==> config.mk <==
export PLATFORM = ihp-sg13g2
export DESIGN_NAME = panda_risc_v_wbk_arb_flat
export DESIGN_NICKNAME = d
export VERILOG_FILES = /design/src/rtl/panda_risc_v_wbk_arb_pkg.sv /design/src/rtl/panda_risc_v_wbk_arb_if.sv /design/src/rtl/panda_risc_v_wbk_fifo.sv /design/src/rtl/panda_risc_v_wbk_arb.sv /design/src/flat_wrapper.sv
export SDC_FILE = /design/constraint.sdc
export NUM_CORES = 1
export LEC_CHECK = 0
export ABC_AREA = 0
export BUFFER_PORTS_ARGS = -buffer_cell sg13g2_buf_2
export CAP_MARGIN = 20
export CORE_UTILIZATION = 61
export DETAILED_ROUTE_END_ITERATION = 10
export PLACE_DENSITY = 0.93
export SKIP_CTS_REPAIR_TIMING = 1
export SYNTH_ARGS = -nofsm -noshare
export SYNTH_HDL_FRONTEND = slang
export SYNTH_HIERARCHICAL = 1
export SYNTH_SLANG_ARGS = --single-unit
export TNS_END_PERCENT = 10
==> constraint.sdc <==
create_clock -name i_clk -period 2.22 [get_ports i_clk]
set_clock_uncertainty 0.1 [all_clocks]
set_input_delay 0.222 -clock i_clk [delete_from_list [all_inputs] [get_ports i_clk]]
set_output_delay 0.222 -clock i_clk [all_outputs]
set_load 0.01 [all_outputs]
==> src/rtl/panda_risc_v_wbk_arb_pkg.sv <==
// Shared types for the writeback arbiter: request record, source select and rd decode.
package panda_risc_v_wbk_pkg;

  localparam int RF_ADDR_W  = 5;
  localparam int RF_NUM     = 32;
  localparam int WBK_DATA_W = 32;

  typedef struct packed {
    logic [RF_ADDR_W-1:0]  rd;
    logic [WBK_DATA_W-1:0] data;
  } wbk_req_t;

  typedef enum logic [1:0] {
    WBK_SRC_NONE,
    WBK_SRC_ALU,
    WBK_SRC_MUL
  } wbk_src_e;

  function automatic logic [RF_NUM-1:0] rd_onehot(input logic [RF_ADDR_W-1:0] rd);
    rd_onehot     = '0;
    rd_onehot[rd] = 1'b1;
  endfunction

endpackage

==> src/rtl/panda_risc_v_wbk_arb_if.sv <==
// Writeback bundle: MUL and ALU result inputs, register-file write port and hazard status.
interface panda_risc_v_wbk_arb_if #(
  parameter int DATA_WIDTH = 32,
  parameter int CNT_W      = 2
);
  logic                  s_mul_valid;
  logic                  s_mul_ready;
  logic [4:0]            s_mul_rd;
  logic [DATA_WIDTH-1:0] s_mul_data;
  logic                  s_alu_valid;
  logic                  s_alu_ready;
  logic                  s_alu_wen;
  logic [4:0]            s_alu_rd;
  logic [DATA_WIDTH-1:0] s_alu_data;
  logic                  m_rf_wen;
  logic [4:0]            m_rf_waddr;
  logic [DATA_WIDTH-1:0] m_rf_wdata;
  logic [31:0]           pend_rd_mask;
  logic [CNT_W-1:0]      mul_buf_cnt;

  modport slave (
    input  s_mul_valid, s_mul_rd, s_mul_data,
    input  s_alu_valid, s_alu_wen, s_alu_rd, s_alu_data,
    output s_mul_ready, s_alu_ready,
    output m_rf_wen, m_rf_waddr, m_rf_wdata, pend_rd_mask, mul_buf_cnt
  );

  modport master (
    output s_mul_valid, s_mul_rd, s_mul_data,
    output s_alu_valid, s_alu_wen, s_alu_rd, s_alu_data,
    input  s_mul_ready, s_alu_ready,
    input  m_rf_wen, m_rf_waddr, m_rf_wdata, pend_rd_mask, mul_buf_cnt
  );
endinterface

==> src/rtl/panda_risc_v_wbk_fifo.sv <==
// Synchronous FIFO for pending multiplier results; per-entry valid bits and contents are
// exposed so the parent can build the pending-rd hazard mask.
module panda_risc_v_wbk_fifo
  import panda_risc_v_wbk_pkg::*;
#(
  parameter int  DEPTH = 2,
  parameter type T     = wbk_req_t
) (
  input  logic                   i_clk,
  input  logic                   i_rst,
  input  logic                   i_push,
  input  T                       i_push_data,
  input  logic                   i_pop,
  output T                       o_head,
  output logic                   o_full,
  output logic                   o_empty,
  output logic [$clog2(DEPTH):0] o_cnt,
  output logic [DEPTH-1:0]       o_ent_vld,
  output T                       o_ent [DEPTH]
);
  localparam int AW = $clog2(DEPTH);
  localparam int CW = AW + 1;

  T                r_mem [DEPTH];
  logic [DEPTH-1:0] r_vld;
  logic [AW-1:0]    r_wptr;
  logic [AW-1:0]    r_rptr;
  logic [CW-1:0]    r_cnt;
  logic             w_do_push;
  logic             w_do_pop;

  assign o_full    = (r_cnt == CW'(DEPTH));
  assign o_empty   = (r_cnt == '0);
  assign w_do_push = i_push && !o_full;
  assign w_do_pop  = i_pop && !o_empty;

  always_ff @(posedge i_clk) begin
    if (i_rst) begin
      r_wptr <= '0;
      r_rptr <= '0;
      r_cnt  <= '0;
      r_vld  <= '0;
    end else begin
      // push and pop never touch the same slot: full blocks push, empty blocks pop
      if (w_do_push) begin
        r_vld[r_wptr] <= 1'b1;
        r_wptr        <= r_wptr + AW'(1);
      end
      if (w_do_pop) begin
        r_vld[r_rptr] <= 1'b0;
        r_rptr        <= r_rptr + AW'(1);
      end
      case ({w_do_push, w_do_pop})
        2'b10:   r_cnt <= r_cnt + CW'(1);
        2'b01:   r_cnt <= r_cnt - CW'(1);
        default: r_cnt <= r_cnt;
      endcase
    end
  end

  always_ff @(posedge i_clk) begin
    if (w_do_push) r_mem[r_wptr] <= i_push_data;
  end

  assign o_head    = r_mem[r_rptr];
  assign o_cnt     = r_cnt;
  assign o_ent_vld = r_vld;
  assign o_ent     = r_mem;

endmodule

==> src/rtl/panda_risc_v_wbk_arb.sv <==
// Writeback arbiter: ALU results have priority over buffered MUL results, with a
// starvation counter that forces a MUL write after STARVE_TH consecutive ALU wins.
module panda_risc_v_wbk_arb
  import panda_risc_v_wbk_pkg::*;
#(
  parameter int MUL_BUF_DEPTH = 2,
  parameter int STARVE_TH     = 4,
  parameter int DATA_WIDTH    = 32
) (
  input  logic                        i_clk,
  input  logic                        i_rst,
  panda_risc_v_wbk_arb_if.slave       bus
);
  localparam int CNT_W = $clog2(MUL_BUF_DEPTH) + 1;

  typedef struct packed {
    logic [RF_ADDR_W-1:0]  rd;
    logic [DATA_WIDTH-1:0] data;
  } req_t;

  req_t                     w_push_req;
  req_t                     w_head;
  req_t                     w_ent [MUL_BUF_DEPTH];
  logic [MUL_BUF_DEPTH-1:0] w_ent_vld;
  logic                     w_full;
  logic                     w_empty;
  logic [CNT_W-1:0]         w_cnt;
  logic                     w_push;
  logic                     w_pop;
  logic                     w_force_mul;
  wbk_src_e                 w_src;
  logic [RF_NUM-1:0]        w_mask;

  logic [3:0]               r_starve;
  logic                     r_wen;
  logic [RF_ADDR_W-1:0]     r_waddr;
  logic [DATA_WIDTH-1:0]    r_wdata;
  logic                     r_mul_out;

  // x0 results are consumed here and never occupy a buffer slot
  assign w_push     = bus.s_mul_valid && !w_full && (bus.s_mul_rd != '0);
  assign w_push_req = '{rd: bus.s_mul_rd, data: bus.s_mul_data};

  panda_risc_v_wbk_fifo #(
    .DEPTH (MUL_BUF_DEPTH),
    .T     (req_t)
  ) u_fifo (
    .i_clk       (i_clk),
    .i_rst       (i_rst),
    .i_push      (w_push),
    .i_push_data (w_push_req),
    .i_pop       (w_pop),
    .o_head      (w_head),
    .o_full      (w_full),
    .o_empty     (w_empty),
    .o_cnt       (w_cnt),
    .o_ent_vld   (w_ent_vld),
    .o_ent       (w_ent)
  );

  always_comb begin
    w_force_mul = !w_empty && (r_starve == 4'(STARVE_TH));
    w_src       = WBK_SRC_NONE;
    if (bus.s_alu_valid && !w_force_mul) w_src = WBK_SRC_ALU;
    else if (!w_empty)                   w_src = WBK_SRC_MUL;
  end

  assign w_pop = (w_src == WBK_SRC_MUL);

  always_ff @(posedge i_clk) begin
    if (i_rst || w_empty || w_pop) begin
      r_starve <= '0;
    end else if ((w_src == WBK_SRC_ALU) && (r_starve != 4'(STARVE_TH))) begin
      r_starve <= r_starve + 4'd1;
    end
  end

  // address/data hold when nothing wins so the write port does not toggle needlessly
  always_ff @(posedge i_clk) begin
    if (i_rst) begin
      r_wen     <= 1'b0;
      r_waddr   <= '0;
      r_wdata   <= '0;
      r_mul_out <= 1'b0;
    end else begin
      case (w_src)
        WBK_SRC_ALU: begin
          r_wen     <= bus.s_alu_wen && (bus.s_alu_rd != '0);
          r_waddr   <= bus.s_alu_rd;
          r_wdata   <= bus.s_alu_data;
          r_mul_out <= 1'b0;
        end
        WBK_SRC_MUL: begin
          r_wen     <= 1'b1;
          r_waddr   <= w_head.rd;
          r_wdata   <= w_head.data;
          r_mul_out <= 1'b1;
        end
        default: begin
          r_wen     <= 1'b0;
          r_mul_out <= 1'b0;
        end
      endcase
    end
  end

  always_comb begin
    w_mask = r_mul_out ? rd_onehot(r_waddr) : '0;
    for (int i = 0; i < MUL_BUF_DEPTH; i++) begin
      if (w_ent_vld[i]) w_mask = w_mask | rd_onehot(w_ent[i].rd);
    end
  end

  assign bus.s_mul_ready  = !w_full;
  assign bus.s_alu_ready  = !w_force_mul;
  assign bus.m_rf_wen     = r_wen;
  assign bus.m_rf_waddr   = r_waddr;
  assign bus.m_rf_wdata   = r_wdata;
  assign bus.pend_rd_mask = w_mask;
  assign bus.mul_buf_cnt  = w_cnt;

endmodule

==> src/flat_wrapper.sv <==
// flat-port wrapper written by rule: the top's interface ports become plain ports
module panda_risc_v_wbk_arb_flat import panda_risc_v_wbk_pkg::*;
#(
  parameter int MUL_BUF_DEPTH = 2,
  parameter int STARVE_TH     = 4,
  parameter int DATA_WIDTH    = 32
)
  (i_clk, i_rst, bus_s_mul_valid, bus_s_mul_rd, bus_s_mul_data, bus_s_alu_valid, bus_s_alu_wen, bus_s_alu_rd, bus_s_alu_data, bus_s_mul_ready, bus_s_alu_ready, bus_m_rf_wen, bus_m_rf_waddr, bus_m_rf_wdata, bus_pend_rd_mask, bus_mul_buf_cnt);
  panda_risc_v_wbk_arb_if #(.DATA_WIDTH(DATA_WIDTH), .CNT_W(($clog2((2)) + 1))) bus_i ();
  input  logic i_clk;
  input  logic i_rst;
  input wire logic [$bits(bus_i.s_mul_valid)-1:0] bus_s_mul_valid;
  input wire logic [$bits(bus_i.s_mul_rd)-1:0] bus_s_mul_rd;
  input wire logic [$bits(bus_i.s_mul_data)-1:0] bus_s_mul_data;
  input wire logic [$bits(bus_i.s_alu_valid)-1:0] bus_s_alu_valid;
  input wire logic [$bits(bus_i.s_alu_wen)-1:0] bus_s_alu_wen;
  input wire logic [$bits(bus_i.s_alu_rd)-1:0] bus_s_alu_rd;
  input wire logic [$bits(bus_i.s_alu_data)-1:0] bus_s_alu_data;
  output wire logic [$bits(bus_i.s_mul_ready)-1:0] bus_s_mul_ready;
  output wire logic [$bits(bus_i.s_alu_ready)-1:0] bus_s_alu_ready;
  output wire logic [$bits(bus_i.m_rf_wen)-1:0] bus_m_rf_wen;
  output wire logic [$bits(bus_i.m_rf_waddr)-1:0] bus_m_rf_waddr;
  output wire logic [$bits(bus_i.m_rf_wdata)-1:0] bus_m_rf_wdata;
  output wire logic [$bits(bus_i.pend_rd_mask)-1:0] bus_pend_rd_mask;
  output wire logic [$bits(bus_i.mul_buf_cnt)-1:0] bus_mul_buf_cnt;
  assign bus_i.s_mul_valid = bus_s_mul_valid;
  assign bus_i.s_mul_rd = bus_s_mul_rd;
  assign bus_i.s_mul_data = bus_s_mul_data;
  assign bus_i.s_alu_valid = bus_s_alu_valid;
  assign bus_i.s_alu_wen = bus_s_alu_wen;
  assign bus_i.s_alu_rd = bus_s_alu_rd;
  assign bus_i.s_alu_data = bus_s_alu_data;
  assign bus_s_mul_ready = bus_i.s_mul_ready;
  assign bus_s_alu_ready = bus_i.s_alu_ready;
  assign bus_m_rf_wen = bus_i.m_rf_wen;
  assign bus_m_rf_waddr = bus_i.m_rf_waddr;
  assign bus_m_rf_wdata = bus_i.m_rf_wdata;
  assign bus_pend_rd_mask = bus_i.pend_rd_mask;
  assign bus_mul_buf_cnt = bus_i.mul_buf_cnt;
  panda_risc_v_wbk_arb #(.MUL_BUF_DEPTH(MUL_BUF_DEPTH), .STARVE_TH(STARVE_TH), .DATA_WIDTH(DATA_WIDTH)) u_core (.i_clk(i_clk), .i_rst(i_rst), .bus(bus_i));
endmodule
==> ihp-sg13g2_excerpts/config.mk <==
# Excerpt of ihp-sg13g2/config.mk
# A value set with ?= is a default, which the design's own settings replace.
export DONT_USE_CELLS += \
sg13g2_lgcp_1 \
sg13g2_sighold \
sg13g2_slgcp_1 \
sg13g2_dfrbp_2
export CORE_MARGIN ?= 17.5
export PLACE_DENSITY ?= 0.65
export MIN_ROUTING_LAYER    ?= Metal2
export MAX_ROUTING_LAYER    ?= Metal5
==> ihp-sg13g2_excerpts/tech.lef <==
# Excerpt of ihp-sg13g2/lef/sg13g2_tech.lef
LAYER Metal1
  TYPE ROUTING ;
  DIRECTION HORIZONTAL ;
  PITCH 0.42 ;
  WIDTH 0.16 ;
END Metal1
LAYER Metal2
  TYPE ROUTING ;
  DIRECTION VERTICAL ;
  PITCH 0.48 ;
  WIDTH 0.20 ;
END Metal2
LAYER Metal3
  TYPE ROUTING ;
  DIRECTION HORIZONTAL ;
  PITCH 0.42 ;
  WIDTH 0.20 ;
END Metal3
LAYER Metal4
  TYPE ROUTING ;
  DIRECTION VERTICAL ;
  PITCH 0.48 ;
  WIDTH 0.20 ;
END Metal4
LAYER Metal5
  TYPE ROUTING ;
  DIRECTION HORIZONTAL ;
  PITCH 0.42 ;
  WIDTH 0.20 ;
END Metal5
# Excerpt of ihp-sg13g2/lef/sg13g2_stdcell.lef
SITE CoreSite
  CLASS CORE ;
  SIZE 0.48 BY 3.78 ;
END CoreSite
==> ihp-sg13g2_excerpts/setRC.tcl <==
# Excerpt of ihp-sg13g2/setRC.tcl
# kohm/um and pF/um, for estimates until the routed wires are extracted.
set_layer_rc -layer Metal2 -resistance 2.53519E-03 -capacitance 1.69121E-04
set_layer_rc -layer Metal3 -resistance 1.54329E-03 -capacitance 1.82832E-04
set_layer_rc -layer Metal4 -resistance 6.31424E-04 -capacitance 1.66454E-04
set_layer_rc -layer Metal5 -resistance 6.84051E-04 -capacitance 8.57431E-05
set_wire_rc -signal -resistance 2.07259E-03 -capacitance 1.73072E-04
set_wire_rc -clock -resistance 2.48603E-03 -capacitance 1.44812E-04
==> ihp-sg13g2_excerpts/cells.lib <==
/* An excerpt, not the whole library; the values are those that the flow read. Cells: for some kinds
   of gate, the type with the most total area after synthesis (run 1). It also covers part of the
   worst setup path after synthesis (run 1). Delay tables are given for some arcs of that path, cut
   to the rows and columns near its slews and loads. Where several tables fit an arc's edges, the
   slowest sets its delay; tables that set no delay on this path are left out. The other tables are
   samples, cut to their first index points. Everything else is left out. */
/* ihp-sg13g2/lib/sg13g2_stdcell_typ_1p20V_25C.lib */
library (sg13g2_stdcell_typ_1p20V_25C) {
  delay_model : table_lookup;
  capacitive_load_unit (1,pf);
  leakage_power_unit : "1pW";
  time_unit : "1ns";
  voltage_unit : "1V";
  nom_temperature : 25;
  nom_voltage : 1.2;
  operating_conditions (sg13g2_stdcell_typ_1p20V_25C) {
    process : 1;
    temperature : 25;
    voltage : 1.2;
  }
  lu_table_template (TIMING_DELAY_7x7ds1) {
    variable_1 : input_net_transition;
    variable_2 : total_output_net_capacitance;
  }
  power_lut_template (passive_POWER_7x1ds1) {
    variable_1 : input_transition_time;
  }
  cell (sg13g2_and3_1) {
    area : 12.7008;
    pin (X) {
      direction : "output";
      function : "(A*B*C)";
      max_capacitance : 0.3;
      timing () {
        related_pin : "B";
        timing_sense : positive_unate;
        timing_type : combinational;
        cell_rise (TIMING_DELAY_7x7ds1) {
          index_1 ("0.0186, 0.0966");
          index_2 ("0.0234, 0.039, 0.0648");
          values ( \
            "0.174572, 0.218677, 0.290269", \
            "0.205969, 0.250111, 0.321909" \
          );
        }
      }
    }
    pin (A) {
      direction : "input";
      capacitance : 0.00253572;
    }
    pin (B) {
      direction : "input";
      capacitance : 0.00251441;
    }
    pin (C) {
      direction : "input";
      capacitance : 0.00252248;
    }
  }
  cell (sg13g2_buf_8) {
    area : 23.5872;
    pin (X) {
      direction : "output";
      function : "A";
      max_capacitance : 2.4;
      timing () {
        related_pin : "A";
        timing_sense : positive_unate;
        timing_type : combinational;
        cell_rise (TIMING_DELAY_7x7ds1) {
          index_1 ("0.0186, 0.0966");
          index_2 ("0.001, 0.1872, 0.312");
          values ( \
            "0.0558704, 0.128711, 0.172578", \
            "0.0936785, 0.167695, 0.211413" \
          );
        }
      }
    }
    pin (A) {
      direction : "input";
      capacitance : 0.00856578;
    }
  }
  cell (sg13g2_dfrbpq_1) {
    area : 48.9888;
    cell_leakage_power : 510.516;
    pin (Q) {
      direction : "output";
      function : "IQ";
      max_capacitance : 0.3;
      timing () {
        related_pin : "CLK";
        timing_sense : non_unate;
        timing_type : rising_edge;
        cell_rise (TIMING_DELAY_7x7ds1) {
          index_1 ("0.0186, 0.0966, 0.174");
          index_2 ("0.0234, 0.039");
          values ( \
            "0.221556, 0.264872", \
            "0.259702, 0.303134", \
            "0.28525, 0.328671" \
          );
        }
      }
    }
    pin (CLK) {
      direction : "input";
      capacitance : 0.00276968;
      internal_power () {
        rise_power (passive_POWER_7x1ds1) {
          index_1 ("0.0186, 0.0966");
          values ( \
            "0.0110468, 0.0106605" \
          );
        }
      }
    }
    pin (D) {
      direction : "input";
      capacitance : 0.00141962;
    }
    pin (RESET_B) {
      direction : "input";
      capacitance : 0.00508666;
    }
    ff (IQ,IQN) {
      clear : "RESET_B'";
      clocked_on : "CLK";
      next_state : "D";
    }
  }
  cell (sg13g2_inv_1) {
    area : 5.4432;
    pin (Y) {
      direction : "output";
      function : "!(A)";
      max_capacitance : 0.3;
      timing () {
        related_pin : "A";
        timing_sense : negative_unate;
        timing_type : combinational;
        cell_fall (TIMING_DELAY_7x7ds1) {
          index_1 ("0.0186, 0.0966, 0.174");
          index_2 ("0.001, 0.0234");
          values ( \
            "0.0198838, 0.0721482", \
            "0.0396842, 0.11785", \
            "0.0504068, 0.151895" \
          );
        }
      }
    }
    pin (A) {
      direction : "input";
      capacitance : 0.00286745;
    }
  }
  cell (sg13g2_mux2_1) {
    area : 18.144;
    cell_leakage_power : 246.339;
    pin (X) {
      direction : "output";
      function : "(!S*A0)+(S*A1)";
      max_capacitance : 0.3;
      timing () {
        related_pin : "S";
        timing_sense : negative_unate;
        timing_type : combinational;
        when : "(A0 * !A1)";
        cell_fall (TIMING_DELAY_7x7ds1) {
          index_1 ("0.0186, 0.0966, 0.174");
          index_2 ("0.001, 0.0234, 0.039");
          values ( \
            "0.138607, 0.204684, 0.240811", \
            "0.171992, 0.237997, 0.274246", \
            "0.193266, 0.259153, 0.295551" \
          );
        }
      }
    }
    pin (A0) {
      direction : "input";
      capacitance : 0.00278055;
    }
    pin (A1) {
      direction : "input";
      capacitance : 0.00288461;
    }
    pin (S) {
      direction : "input";
      capacitance : 0.00505031;
    }
  }
  cell (sg13g2_nand2b_1) {
    area : 9.072;
    pin (Y) {
      direction : "output";
      function : "!(!A_N*B)";
      max_capacitance : 0.3;
      timing () {
        related_pin : "A_N";
        timing_sense : positive_unate;
        timing_type : combinational;
        cell_rise (TIMING_DELAY_7x7ds1) {
          index_1 ("0.0186, 0.0966, 0.174");
          index_2 ("0.001, 0.0234, 0.039");
          values ( \
            "0.0520899, 0.117563, 0.161084", \
            "0.0854411, 0.151485, 0.195193", \
            "0.106475, 0.173123, 0.216762" \
          );
        }
      }
    }
    pin (A_N) {
      direction : "input";
      capacitance : 0.00224218;
    }
    pin (B) {
      direction : "input";
      capacitance : 0.00302537;
    }
  }
  cell (sg13g2_nor2b_1) {
    area : 9.072;
    cell_leakage_power : 130.258;
    pin (Y) {
      direction : "output";
      function : "!(A+!B_N)";
      max_capacitance : 0.3;
    }
    pin (A) {
      direction : "input";
      capacitance : 0.00292348;
    }
    pin (B_N) {
      direction : "input";
      capacitance : 0.00226593;
    }
  }
  cell (sg13g2_nor3_2) {
    area : 16.3296;
    pin (Y) {
      direction : "output";
      function : "!(A+B+C)";
      max_capacitance : 0.6;
      timing () {
        related_pin : "B";
        timing_sense : negative_unate;
        timing_type : combinational;
        cell_rise (TIMING_DELAY_7x7ds1) {
          index_1 ("0.0186, 0.0966");
          index_2 ("0.001, 0.0468");
          values ( \
            "0.0646975, 0.269395", \
            "0.0892436, 0.298488" \
          );
        }
      }
    }
    pin (A) {
      direction : "input";
      capacitance : 0.00575969;
    }
    pin (B) {
      direction : "input";
      capacitance : 0.0057518;
    }
    pin (C) {
      direction : "input";
      capacitance : 0.00557185;
    }
  }
}
# Yosys cells after proc, flatten, opt, wreduce, memory -nomap -nowiden
# Cells that the tools add are included.
[totals] ff_bits=123 word_cells=98 inputBits=79
[op_classes] order_cmp=13 add_sub_neg=5 muxes=29 eq_ne=7 n_bitwise=7 n_reduce_logical=24
[op_table] cell="two-way mux 37 bit" count=4
[op_table] cell="two-way mux 32 bit" count=3
[op_table] cell="bitwise mux 74 bit" count=1
[op_table] cell="bitwise OR 32 bit" count=2
[op_table] cell="case mux 32 bit (2 select lines)" count=1
[op_table] cell="demux 37 bit (select 1 bit)" count=1
[op_table] cell="< comparator 5 x 6 -> 1 bit, second input constant" count=3
[op_table] cell="demux 1 bit (select 5 bit)" count=3
[op_table] cell="greater-or-equal comparator 5 x 1 -> 1 bit, second input constant" count=3
[op_table] cell="logical AND 1 bit" count=14
[op_table] cell="two-way mux 2 bit" count=5
[op_table] cell="case mux 5 bit (2 select lines)" count=1
[op_table] cell="nonzero test 5 bit" count=2
[op_table] cell="== test 2 bit, second input constant" count=3
[op_table] cell="two-way mux 1 bit" count=6
[op_table] cell="adder 4 x 1 -> 4 bit, second input constant" count=1
[op_table] cell="== test 2 x 1 -> 1 bit, second input constant" count=2
[op_table] cell="== test 4 x 3 -> 1 bit, second input constant" count=1
[op_table] cell="greater-or-equal comparator 2 bit, second input constant" count=2
[op_table] cell="< comparator 1 x 2 -> 1 bit, second input constant" count=2
[op_table] cell="!= test 4 x 3 -> 1 bit, second input constant" count=1
[op_table] cell="NOT 1 -> 2 bit" count=2
[op_table] cell="case mux 2 bit (2 select lines)" count=1
[op_table] cell="nonzero test 2 bit" count=2
[op_table] cell="13 further kinds" count=19

# Logic depth before layout (Yosys ltp)
# Gate-level depths: netlist (run 1).
[logic_depth] ltp_word=10 depth_mapped=9 mapped_depth_nobuf=7

# Modules after synthesis
# The synthesis (run 1) kept the hierarchy.
[modules_own_cells] module="panda_risc_v_wbk_arb" n_inst=1 cells_each=530 seq_area_each_um2=2106.5 area_per_inst_um2=7035.2
[modules_own_cells] module="panda_risc_v_wbk_fifo" n_inst=1 cells_each=233 seq_area_each_um2=3919.1 area_per_inst_um2=6415.7

# Worst setup path before layout (run 1)
# Ideal clock, no wire load.
[synth_timing] path_kind="reg-to-reg" startpoint="register u_core.u_fifo.r_cnt[0], in the netlist u_core/u_fifo/o_cnt[0]" endpoint="register u_core.u_fifo.r_mem, in the netlist u_core/u_fifo/o_ent[70]" period_less_slack_ns=1.443 slack_ns=0.777 setup_time_ns=0.122 t_arrival_ns=1.221 n_path_buf=2 stages_incl_launch_ff=10 cell_sequence="dfrbpq_1 > nand2b_1 > inv_1 > inv_1 > and3_1 > inv_1 > nor3_2 > buf_8 > buf_8 > mux2_1"
[synth_between] elab_chain_cells=5
[synth_rtl] element="start, declared" line_no="panda_risc_v_wbk_fifo.sv:28" text="logic [CW-1:0] r_cnt;"
[synth_rtl] element="start signal, assigned" line_no="panda_risc_v_wbk_fifo.sv:54" text="2'b10: r_cnt <= r_cnt + CW'(1);"
[synth_rtl] element="start signal, assigned" line_no="panda_risc_v_wbk_fifo.sv:55" text="2'b01: r_cnt <= r_cnt - CW'(1);"
[synth_rtl] element="start signal, assigned" line_no="panda_risc_v_wbk_fifo.sv:56" text="default: r_cnt <= r_cnt;"
[synth_rtl] element="== test 2 bit" line_no="panda_risc_v_wbk_fifo.sv:32" text="assign o_full = (r_cnt == CW'(DEPTH));"
[synth_rtl] element="via u_core.w_full" line_no="panda_risc_v_wbk_arb.sv:25" text="logic w_full;"
[synth_rtl] element="zero test 1 bit"
[synth_rtl] element="via bus_s_mul_ready" line_no="flat_wrapper.sv:19" text="output wire logic [$bits(bus_i.s_mul_ready)-1:0] bus_s_mul_ready;"
[synth_rtl] element="logical AND 1 bit (2 in series)" line_no="panda_risc_v_wbk_arb.sv:41" text="assign w_push = bus.s_mul_valid && !w_full && (bus.s_mul_rd != '0);"
[synth_rtl] element="via u_core.w_push" line_no="panda_risc_v_wbk_arb.sv:28" text="logic w_push;"
[synth_rtl] element="logical AND 1 bit" line_no="panda_risc_v_wbk_fifo.sv:34" text="assign w_do_push = i_push && !o_full;"
[synth_rtl] element="end signal, assigned by index" line_no="panda_risc_v_wbk_fifo.sv:62" text="if (w_do_push) r_mem[r_wptr] <= i_push_data;"
[synth_rtl] element="end, declared" line_no="panda_risc_v_wbk_fifo.sv:24" text="T r_mem [DEPTH];"
# The timed path passes the listed nets, and every way through them passes these cells.
# A chain may end at the register's enable or synchronous reset.

# Worst setup path in the final report (run 1)
[layout_timing] startpoint="register u_core.u_fifo.r_cnt[0], in the netlist u_core/u_fifo/o_cnt[0]" endpoint="register u_core.u_fifo.r_mem, in the netlist u_core/u_fifo/o_ent[23]"
[layout_between] elab_chain_cells=5
[layout_rtl] element="== test 2 bit" line_no="panda_risc_v_wbk_fifo.sv:32"
[layout_rtl] element="via u_core.w_full" line_no="panda_risc_v_wbk_arb.sv:25"
[layout_rtl] element="zero test 1 bit" line_no="panda_risc_v_wbk_arb.sv:41"
[layout_rtl] element="logical AND 1 bit (2 in series)" line_no="panda_risc_v_wbk_arb.sv:41"
[layout_rtl] element="via u_core.w_push" line_no="panda_risc_v_wbk_arb.sv:28"
[layout_rtl] element="logical AND 1 bit" line_no="panda_risc_v_wbk_fifo.sv:34"
# The timed path passes the listed nets, and every way through them passes these cells.

# Use of the excerpt's cells after synthesis (run 1)
[synth_cells_by_type] cell="dfrbpq_1" count=123 area_um2=6025.6
[synth_cells_by_type] cell="mux2_1" count=149 area_um2=2703.5
[synth_cells_by_type] cell="nor2b_1" count=86 area_um2=780.2
[synth_cells_by_type] cell="buf_8" count=14 area_um2=330.2
[synth_cells_by_type] cell="inv_1" count=19 area_um2=103.4
[synth_cells_by_type] cell="and3_1" count=7 area_um2=88.9
[synth_cells_by_type] cell="nand2b_1" count=6 area_um2=54.4
[synth_cells_by_type] cell="nor3_2" count=1 area_um2=16.3
[synth_cells_by_type] cell="types not in the excerpt (21)" count=358 area_um2=3348.3
[synth_cells_by_type] cell="all cells" count=763 area_um2=13450.9

# Cell delays on the worst setup path before layout (run 1)
# Ideal clock, no wire load.
[synth_path_start] path_kind="reg-to-reg" launch_clk_at_ns=0.0000
[synth_path_arcs] cell="dfrbpq_1" arc="CLK -> Q" edges="rise -> rise" input_slew_ns=0.0000 fanout=8 load_cap_pF=0.0302 cell_delay_ns=0.2314 out_arrival_ns=0.2314
[synth_path_arcs] cell="nand2b_1" arc="A_N -> Y" edges="rise -> rise" input_slew_ns=0.1305 fanout=4 load_cap_pF=0.0118 cell_delay_ns=0.1268 out_arrival_ns=0.3582
[synth_path_arcs] cell="inv_1" arc="A -> Y" edges="rise -> fall" input_slew_ns=0.0745 fanout=3 load_cap_pF=0.0114 cell_delay_ns=0.0669 out_arrival_ns=0.4251
[synth_path_arcs] cell="inv_1" arc="A -> Y" edges="fall -> rise" input_slew_ns=0.0506 fanout=2 load_cap_pF=0.0126 cell_delay_ns=0.0666 out_arrival_ns=0.4916
[synth_path_arcs] cell="and3_1" arc="B -> X" edges="rise -> rise" input_slew_ns=0.0634 fanout=8 load_cap_pF=0.0238 cell_delay_ns=0.1936 out_arrival_ns=0.6852
[synth_path_arcs] cell="inv_1" arc="A -> Y" edges="rise -> fall" input_slew_ns=0.1107 fanout=2 load_cap_pF=0.0090 cell_delay_ns=0.0712 out_arrival_ns=0.7564
[synth_path_arcs] cell="nor3_2" arc="B -> Y" edges="fall -> rise" input_slew_ns=0.0506 fanout=1 load_cap_pF=0.0087 cell_delay_ns=0.1095 out_arrival_ns=0.8659
[synth_path_arcs] cell="buf_8" arc="A -> X" edges="rise -> rise" input_slew_ns=0.0946 fanout=10 load_cap_pF=0.0618 cell_delay_ns=0.1169 out_arrival_ns=0.9828
[synth_path_arcs] cell="buf_8" arc="A -> X" edges="rise -> rise" input_slew_ns=0.0465 fanout=10 load_cap_pF=0.0510 cell_delay_ns=0.0891 out_arrival_ns=1.0719
[synth_path_arcs] cell="mux2_1" arc="S -> X" edges="rise -> fall" input_slew_ns=0.0396 fanout=1 load_cap_pF=0.0014 cell_delay_ns=0.1489 out_arrival_ns=1.2208
[synth_path_end] t_arrival_ns=1.2208 required_time_ns=1.9981 slack_ns=0.7773

==> results by group, run 1 <==
Outcome
  – Outcome: finished with violations
  – Failing checks: fanout limit

Synthesis
  – Post-synth top cells: mux2_1 (149), dfrbpq_1 (123), nand2_1 (91)
  – Area share of the largest cell type after synthesis: 44.8%
  – Distinct cells, synth: 29
  – Synth area leader: dfrbpq_1
  – Avg Inst Size Synth: 17.6 sq um
  – Synthesized flop and latch total: between 100 and 150
  – Count leader, synth: mux2_1
  – Sequential fraction of the synthesis area: between 40 and 50%
  – Post-Syn Area: 13500 sq um
  – Top_reg_cell synth: dfrbpq_1
  – Synthesis Warnings: 5
  – Synth area leaders: dfrbpq_1 (45%), mux2_1 (20%), nor2b_1 (5.8%)
  – Mapped Cells: 763

Global route
  – Initial antenna violation count: 0
  – Global-route wire length before repair: about 50 mm
  – Vias in the first global route: ~6.9k
  – Global route total overflow: 0
  – Largest net degree at the start of global routing: 17
  – GRT Overall Usage: between 10% and 20%

Die
  – FP Rows: 38
  – # Taps: 0
  – DIE HEIGHT: between 150 and 200 um
  – Core area: between 20000 and 25000 sq um
  – Die area: between 30000 and 40000 sq um
  – # IOs: roughly 150
  – Die X: approximately 180 um
  – Initial Util: 63.3%

Min path
  – Hold-critical path depth: 4
  – Hold Path Class: input port to flip-flop
  – Hold Path Origin: bus_s_alu_data[22]
  – Hold Path End: u_core/bus.m_rf_wdata[22]

Worst setup path
  – CP Data Arrival Time: between 2000 and 2500 ps
  – Setup crit start: u_core/u_fifo/o_cnt[0]
  – Capturing point of the worst reg2reg path: u_core/u_fifo/o_ent[23]
  – CP Class: flip-flop to flip-flop
  – Depth of the worst register-to-register path: 7
  – Crit end category: flip-flop
  – Crit path launch type: flip-flop
  – Critical Path RT: around 2400 ps
  – R2R setup slack: 220 ps
  – Worst Path Max Fanout: 8
  – Reg-to-Reg Start: u_core/u_fifo/o_cnt[0]

Detailed routing
  – Routed vias: between 7k and 8k
  – Routed wl Metal3: ~14 mm
  – Avg WL per Cell: 30.9 um
  – DRT Wirelength: between 30 and 40 mm
  – DR pass1 iterations: 5
  – Highest metal used: Metal5
  – ANT nets after route: 0
  – Vias per cell: ~6.4
  – # DRC: 0
  – DRT iter0 DRCs: 833
  – Metal4 WL: approximately 3.4 mm
  – Wire length on Metal2: about 18 mm

Timing
  – Slew Limit Headroom: approximately three quarters
  – Final setup violation count: 0
  – Fin. Hold Viols: 0
  – Pins over their fanout limit: 1
  – Post-layout min period: approximately 2000 ps
  – Fin crit share: 90.2%
  – Unrepaired setup endpoints after global routing: no
  – Slew Viols, Final: 0
  – Fin Setup TNS: 0 ps
  – Worst-Margin Slew: 578 ps
  – F_max: about 500 MHz

Clock network
  – Worst-skew pair later-pin latency: 370 ps
  – CTS H-tree lvls: 5
  – Max Root-Sink Buffers: 3
  – Num CTS Buffers: 49
  – CTS Root Cell: buf_8
  – Clock sinks: roughly 120
  – CTS tree: built
  – Clk slew on worst S/H paths: roughly 20 ps

Finish
  – Fillers: around 730
  – Proportion of layout cells with a drive suffix above 1: between 10% and 20%
  – N_diodes: 0
  – Design area: between 15000 and 20000 sq um
  – Area grow syn2layout: 29.8%
  – Fin nets: between 1k and 1.5k

Pwr
  – Pleak: approximately 400 nW
  – Maximum VDD drop: around 0.012 V
  – Cell Pwr Density: a little under 500 nW/um^2

Flow run
  – Max-Cap Viols: 0

Placed design
  – Dpl cell area: between 15000 and 20000 sq um
  – Port bufs: about 150
  – RePlAce Congestion: approximately 0.50
  – DPL Wire Length: ~24 mm
-- worst max-delay path: stages, from the launching register on --
cell and delay, ps:
dfrbpq_1 280, nand2b_1 160, inv_1 110, inv_1 80, and3_1 230, nand3_1 460, buf_1 280, mux2_1 190
-- cells in the final DEF, fill, tap and decap left out, types with 3 or more instances in the layout --
cell / Yosys / routed
buf_2: 28 / 158
mux2_1: 149 / 149
dfrbpq_1: 123 / 123
tiehi: 2 / 123
nand2_1: 91 / 91
nor2b_1: 86 / 86
o21ai_1: 81 / 81
buf_1: 9 / 64
a21oi_1: 43 / 43
dlygate4sd3_1: 0 / 38
buf_8: 14 / 33
a22oi_1: 28 / 28
inv_1: 19 / 24
buf_16: 4 / 16
nor3_1: 12 / 12
nand4_1: 12 / 12
and2_1: 11 / 11
nand3_1: 10 / 10
nor2_1: 8 / 8
and3_1: 7 / 7
nand2b_1: 6 / 6
nand3b_1: 3 / 3
-- registers in the layout, indices dropped and copies added (netlist names) --
signal                   count
u_core/u_fifo/r_rptr         1
u_core/bus.m_rf_wen          1
u_core/bus.m_rf_wdata       32
u_core/u_fifo/o_ent         74
u_core/r_mul_out             1
u_core/u_fifo/o_ent_vld      2
u_core/u_fifo/r_wptr         1
u_core/bus.m_rf_waddr        5
u_core/r_starve              4
u_core/u_fifo/o_cnt          2
-- routing by layer --
layer / up-vias / track usage, %
Metal5: - / 0
Metal4: 14 / 0.613
Metal3: 512 / 19.3
Metal2: 3367 / 34.3
Metal1: 3381 / -
-- worst max path at each step --
stage | depth (start not counted) | slack (ps) | end
final | 7 | 220 | u_core/u_fifo/o_ent[23]
after CTS | 8 | 280 | u_core/u_fifo/o_ent[48]
after global routing | 8 | 50 | u_core/u_fifo/o_ent[59]
after detailed placement | 8 | 360 | u_core/u_fifo/o_ent[48]
after global placement | 7 | 480 | u_core/u_fifo/o_ent[24]
after floorplan | 9 | 780 | u_core/u_fifo/o_ent[70]
-- final cells by class --
class / count / area (sq um) / area share (%)
clock inverter: 5 / 27.2 / 0.156
inverter: 19 / 103 / 0.592
multi-input combinational: 558 / 6390 / 36.6
tie: 123 / 893 / 5.11
sequential: 123 / 6030 / 34.5
clock buffer: 49 / 1500 / 8.61
timing repair buffer: 260 / 2520 / 14.4
-- power by group --
part	internal, W	switching [W]
registers	0.00369	0.000269
clock network	0.00214	0.000908
logic	0.000707	0.000685
total	0.00653	0.00186
-- stage by stage --
step,setup WS [ps],util [%],hold slack (ps),instances,total power (W)
after floorplan,777,-,175,884,0.00485
after global placement,483,72.1,173,1045,0.00513
after detailed placement,361,72.1,176,1045,0.00521
after CTS,278,79.3,-60.2,1099,0.00827
after global routing,52.2,82.2,50.8,1137,0.00867
final,217,82.2,59.5,1137,0.00839
-- kinds of logic after synthesis --
family	synth area share, %
DFF	44.8
AOI/OAI and AO/OA	11.0
other	0.108
and+or+nand+nor	16.1
buffers and inverters	7.59
xor gates and xnor gates	0.324
muxes	20.1
No activity file was read; power rests on OpenSTA's default activity.
==> run 2, diff against run 1 <==
--- a/config.mk
+++ b/config.mk
@@ -6,12 +6,13 @@
 export NUM_CORES = 1
 export LEC_CHECK = 0
 export ABC_AREA = 0
-export BUFFER_PORTS_ARGS = -buffer_cell sg13g2_buf_2
 export CAP_MARGIN = 20
-export CORE_UTILIZATION = 61
+export CORE_UTILIZATION = 68
 export DETAILED_ROUTE_END_ITERATION = 10
+export DONT_BUFFER_PORTS = 1
 export PLACE_DENSITY = 0.93
 export SKIP_CTS_REPAIR_TIMING = 1
+export SKIP_LAST_GASP = 1
 export SYNTH_ARGS = -nofsm -noshare
 export SYNTH_HDL_FRONTEND = slang
 export SYNTH_HIERARCHICAL = 1
==> results by group, run 2 (synthesis results as in run 1) <==
Outcome
  – Outcome: finished with violations
  – Failing checks: hold timing, fanout limit

Global route
  – Global routing usage on Metal3: 18.7%
  – Metal2 Usage GRT: 33.9%
  – Global-route wire length before repair: about 46 mm
  – GR Metal4 Demand/Resource: roughly 1.3%
  – GRT Overall Usage: between 10% and 20%
  – Grt peak-use layer: Metal2
  – Initial antenna violation count: 0
  – Vias in the first global route: between 6k and 7k
  – Largest net degree at the start of global routing: 80
  – Global route total overflow: 0

Finish
  – Most frequent cells in the layout: mux2_1 (149), dfrbpq_1 (123), tiehi (123), nand2_1 (91), nor2b_1 (86)
  – Max FFs per register: 74
  – Most common cell after layout, fill and taps aside: mux2_1
  – Fin nets: 1064
  – Fillers: 559
  – Final Non-Filler Cells: between 900 and 1k
  – Area grow syn2layout: 20.8%
  – Proportion of layout cells with a drive suffix above 1: between 5 and 6%
  – N_diodes: 0

Worst setup path
  – Critical Path RT: between 2000 and 2500 ps
  – Crit end category: flip-flop
  – Crit path launch type: flip-flop
  – Slowest stage delay, CP: approximately 270 ps
  – Most used cell, CP: inv_1
  – CP Class: flip-flop to flip-flop
  – Worst Path Max Fanout: 8
  – Slowest-stage cell, CP: dfrbpq_1
  – CP Data Arrival Time: 2100 ps
  – Crit-path cells: nand2b_1 > inv_1 > inv_1 > and3_1 > inv_1 > nor3_2 > buf_2 > buf_2 > mux2_1

Flow run
  – Max-Cap Viols: 0

Timing
  – F_max: approximately 510 MHz
  – Fin Setup TNS: 0 ps
  – Final setup violation count: 0
  – Post-layout min period: 1960 ps
  – Unrepaired setup endpoints after global routing: no
  – Slew Limit Headroom: between 70% and 80%
  – Fin. Hold Viols: 11
  – Fin crit share: approximately nine tenths
  – Final hold slack: -50.2 ps
  – Pins over their fanout limit: 2
  – Worst-Margin Slew: between 500 and 600 ps
  – Slew Viols, Final: 0

Die
  – Die X: between 150 and 200 um
  – # Taps: 0
  – FP Rows: 36
  – Die area: 30900 sq um
  – # IOs: between 150 and 200
  – Initial Util: between 70% and 80%
  – DIE HEIGHT: roughly 180 um
  – Core area: between 15000 and 20000 sq um

Detailed routing
  – Metal4 WL: ~3.5 mm
  – Avg WL per Cell: between 30 and 40 um
  – Routed wl Metal3: between 10 and 15 mm
  – Wire length on Metal2: ~18 mm
  – DRT Wirelength: 34.5 mm
  – DRT iter0 DRCs: 656
  – Vias per cell: about 7
  – # DRC: 0
  – ANT nets after route: 0
  – DR pass1 iterations: 4
  – Routed vias: between 6k and 7k

Pwr
  – P_sw: 0.00182 W
  – Maximum VDD drop: between 0.003 and 0.004 V
  – Pleak: about 330 nW
  – Int Power: about 0.0065 W
  – Clock power frac: between 30% and 40%
  – Switching share of power: between 20 and 25%
  – Cell Pwr Density: around 510 nW/um^2
  – Sequential power share: between 40% and 50%
  – Logic pwr share: around 15%

Placed design
  – Port bufs: 0
  – RePlAce Congestion: around 0.54
  – DPL Wire Length: between 20 and 25 mm
  – Placed Instances: 880

Clock network
  – Clock sinks: approximately 120
  – CTS tree: built
  – Worst-skew pair later-pin latency: around 370 ps
  – CTS Root Cell: buf_8
  – Max Root-Sink Buffers: 3
  – Num CTS Buffers: between 40 and 50
  – CTS H-tree lvls: 5
  – Clk slew on worst S/H paths: around 20 ps

Min path
  – Hold Path Class: input port to flip-flop
==> run 2: cell types whose count changed in the layout (fill, tap and decap cells not counted), sizes merged <==
cell,change
buf,-165
dlygate4sd3,+16
==> run 2: routing by layer <==
metal / vias up / part of all wire, %
Metal4: 44 / 10
Metal2: 3247 / 51
Metal3: 562 / 38
Metal5: - / 0.65
Metal1: 3092 / -
==> run 2: area by class of cell <==
| cell class | instances | area (sq um) | area share [%] |
|---|---|---|---|
| flip-flops and latches | 123 | 6030 | 37.1 |
| clock buffers | 49 | 1500 | 9.26 |
| repair buffers | 111 | 1310 | 8.05 |
| clock inverters | 5 | 27.2 | 0.167 |
| tie cells | 123 | 893 | 5.49 |
| multi-input cells | 558 | 6390 | 39.3 |
| inverters | 19 | 103 | 0.636 |
==> run 2: path summary, 6_finish.rpt <==
path	startpoint	end	slack [ps]	cells past startpoint
max	u_core/u_fifo/o_cnt[0]	u_core/u_fifo/o_ent[39]	260	9
min	bus_s_alu_valid	u_core/bus.m_rf_wdata[30]	-50	2
max reg2reg	u_core/u_fifo/o_cnt[0]	u_core/u_fifo/o_ent[39]	260	9
min reg2reg	u_core/u_fifo/o_ent[46]	u_core/u_fifo/o_ent[46]	220	1
==> run 2: per-stage QoR <==
stage | total power [W] | hold slack (ps) | utilization, % | worst slack (ps) | instance area, sq um
after global routing | 0.00853 | -3.75 | 85.2 | 149 | 16300
final | 0.00828 | -50.2 | 85.2 | 263 | 16300
after global placement | 0.00495 | 185 | 72.6 | 440 | 13800
after detailed placement | 0.00505 | 191 | 72.6 | 312 | 13800
after floorplan | 0.00485 | 175 | - | 777 | 14300
after CTS | 0.00808 | -188 | 80.6 | 296 | 15400
==> run 2: power groups by stage <==
| stage | logic (W) | clock network [W] | registers (W) |
|---|---|---|---|
| 2_1_floorplan | 0.000998 | 0 | 0.00386 |
| 3_3_place_gp | 0.00101 | 0 | 0.00394 |
| 3_5_place_dp | 0.00108 | 0 | 0.00398 |
| 4_1_cts | 0.00111 | 0.00300 | 0.00397 |
| 5_1_grt | 0.00134 | 0.00317 | 0.00402 |
| 6_report | 0.00125 | 0.00305 | 0.00398 |
==> run 2: worst max-delay path, delay by kind of cell, from the launching register on <==
family | cells | cell delay (ps)
buf+inv | 5 | 680
simple gates | 3 | 590
flops | 1 | 270
mux | 1 | 200
==> run 3, diff against run 2 <==
--- a/config.mk
+++ b/config.mk
@@ -7,14 +7,13 @@
 export LEC_CHECK = 0
 export ABC_AREA = 0
 export CAP_MARGIN = 20
-export CORE_UTILIZATION = 68
+export CORE_UTILIZATION = 67
 export DETAILED_ROUTE_END_ITERATION = 10
 export DONT_BUFFER_PORTS = 1
-export PLACE_DENSITY = 0.93
+export PLACE_DENSITY = 0.92
 export SKIP_CTS_REPAIR_TIMING = 1
 export SKIP_LAST_GASP = 1
 export SYNTH_ARGS = -nofsm -noshare
 export SYNTH_HDL_FRONTEND = slang
-export SYNTH_HIERARCHICAL = 1
 export SYNTH_SLANG_ARGS = --single-unit
 export TNS_END_PERCENT = 10
==> results by group, run 3 <==
Finish
  – Fin nets: 991
  – N_diodes: 0
  – Fillers: roughly 540
  – Max FFs per register: 74
  – Reg area: between 6000 and 7000 sq um
  – Final Non-Filler Cells: about 920
  – Area of the multi-input gates: approximately 5000 sq um
  – Most frequent cells in the layout: dfrbpq_1 (123), tiehi (123), o21ai_1 (82), mux2_1 (80), dlygate4sd3_1 (77)
  – Area grow syn2layout: 22.4%
  – Proportion of layout cells with a drive suffix above 1: 7.43%

Detailed routing
  – Routed vias: 6175
  – Vias per cell: ~6.7
  – DR pass1 iterations: 5
  – # DRC: 0
  – DRT iter0 DRCs: 668
  – DRT Wirelength: approximately 31 mm
  – ANT nets after route: 0
  – Avg WL per Cell: between 30 and 40 um

Synthesis
  – Area share of the largest cell type after synthesis: 50.4%
  – Post-synth top cells: dfrbpq_1 (123), o21ai_1 (82), mux2_1 (80)
  – Mapped Cells: between 600 and 700
  – Post-Syn Area: 11900 sq um
  – Sequential fraction of the synthesis area: around 50%
  – Distinct cells, synth: 37
  – Synth area leaders: dfrbpq_1 (50%), mux2_1 (12%), o21ai_1 (6.2%)
  – Avg Inst Size Synth: between 15 and 20 sq um
  – Synthesis Warnings: 1
  – Count leader, synth: dfrbpq_1
  – Synth area leader: dfrbpq_1
  – Synthesized flop and latch total: between 100 and 150
  – Top_reg_cell synth: dfrbpq_1

Die
  – # IOs: 153
  – # Taps: 0
  – DIE HEIGHT: about 170 um
  – FP Rows: 34
  – Die X: around 170 um
  – Die area: roughly 28000 sq um
  – Core area: about 17000 sq um
  – Initial Util: a little over two thirds

Timing
  – F_max: approximately 550 MHz
  – Slew Viols, Final: 0
  – Post-layout min period: around 1800 ps
  – Worst-Margin Slew: just over 400 ps
  – Fin. Hold Viols: 0
  – Slew Limit Headroom: between 80% and 90%
  – Fin Setup TNS: 0 ps
  – Pins over their fanout limit: 3
  – Unrepaired setup endpoints after global routing: no
  – Final setup violation count: 0
  – Fin crit share: 81.7%

Flow run
  – Max-Cap Viols: 0

Placed design
  – RePlAce Congestion: 0.543
  – Port bufs: 0
  – Placed Instances: 784
  – DPL Wire Length: roughly 20 mm

Global route
  – Vias in the first global route: 5427
  – GRT Overall Usage: approximately an eighth
  – Global route total overflow: 0
  – Initial antenna violation count: 0
  – Largest net degree at the start of global routing: 18
  – Global-route wire length before repair: 40.1 mm

Worst setup path
  – CP Class: flip-flop to primary output
  – R2R setup slack: 490 ps
  – Crit end category: primary output
  – Critical Path RT: between 1500 and 2000 ps
  – Setup crit start: u_core.u_fifo.o_cnt[1]
  – Crit path launch type: flip-flop
  – CP Data Arrival Time: 1490 ps
  – Reg-to-Reg Start: u_core.u_fifo.o_cnt[1]
  – Worst Path Max Fanout: 8

Clock network
  – CTS H-tree lvls: 5
  – Max Root-Sink Buffers: 3
  – Clk slew on worst S/H paths: ~40 ps
  – Clock sinks: approximately 120
  – Worst-skew pair later-pin latency: between 400 and 500 ps
  – Num CTS Buffers: 49
  – CTS Root Cell: buf_4
  – CTS tree: built

Min path
  – Hold Path Class: input port to flip-flop
  – Hold Path Origin: bus_s_alu_valid

Pwr
  – Cell Pwr Density: between 400 and 500 nW/um^2
  – Pleak: 280 nW
  – Maximum VDD drop: 0.00673 V

Outcome
  – Failing checks: fanout limit
  – Outcome: finished with violations
## run 3: changes by cell type after synthesis, moves of 6 or more
| cell | before | now |
|---|---|---|
| nor2_1 | 8 | 23 |
| nor2b_1 | 86 | 21 |
| nor3_2 | 1 | 7 |
| nand4_1 | 12 | 1 |
| nand3_1 | 10 | 20 |
| nor3_1 | 12 | 32 |
| mux2_1 | 149 | 80 |
| nand3b_1 | 3 | 17 |
| buf_1 | 9 | 27 |
| buf_2 | 28 | 11 |
| nand2_1 | 91 | 72 |
## run 3: logic make-up after synthesis
family	share of synthesized area [%]
xor gates and xnor gates	0.486
and+or+nand+nor	16.6
other	0.0608
muxes	12.2
AOI/OAI and AO/OA	13.1
DFF	50.4
buffers and inverters	7.09
## run 3: cell type report
cell class	count	share of cell area (%)
Clock buffer	49	5.86
Clock inverter	5	0.186
Inverter	18	0.720
Multi-Input combinational cell	467	34.7
Sequential cell	123	41.2
Tie cell	123	6.11
Timing Repair Buffer	130	11.3
## run 3: critical path, stage by stage (launching register included)
cell and delay (ps):
dfrbpq_1 300, or2_1 190, nand3_1 120, buf_1 220, buf_1 230
## run 3: path summary, 6_finish.rpt
check,endpoint,depth (start not counted)
setup / recovery,bus_s_alu_ready,4
hold / removal,u_core.bus.m_rf_wdata[17],3
setup reg to reg,u_core.bus.m_rf_waddr[2],7
hold reg to reg,u_core.bus.m_rf_wdata[22],2
## run 3: report_power, final
part | switching [W] | internal (W)
registers | 0.000203 | 0.00345
clock network | 0.000710 | 0.00108
logic | 0.000409 | 0.000380
total | 0.00132 | 0.00491
## run 3: routing by layer
layer	track usage, %	wire length, um
Metal5	0	11
Metal4	0.498	2970
Metal3	18.4	12000
Metal2	32.7	15700
## run 3: per-stage QoR
| stage | cell area (sq um) | power, W | worst slack (ps) | hold WS (ps) | util, % |
|---|---|---|---|---|---|
| finish | 14600 | 0.00623 | 406 | 28.6 | 85.6 |
| global route | 14600 | 0.00644 | 316 | 16.6 | 85.6 |
| CTS | 13400 | 0.00603 | 444 | -270 | 78.2 |
| detailed placement | 12500 | 0.00431 | 573 | 187 | 73.0 |
| global placement | 12500 | 0.00426 | 682 | 180 | 73.0 |
| floorplan | 12800 | 0.00417 | 1040 | 174 | - |
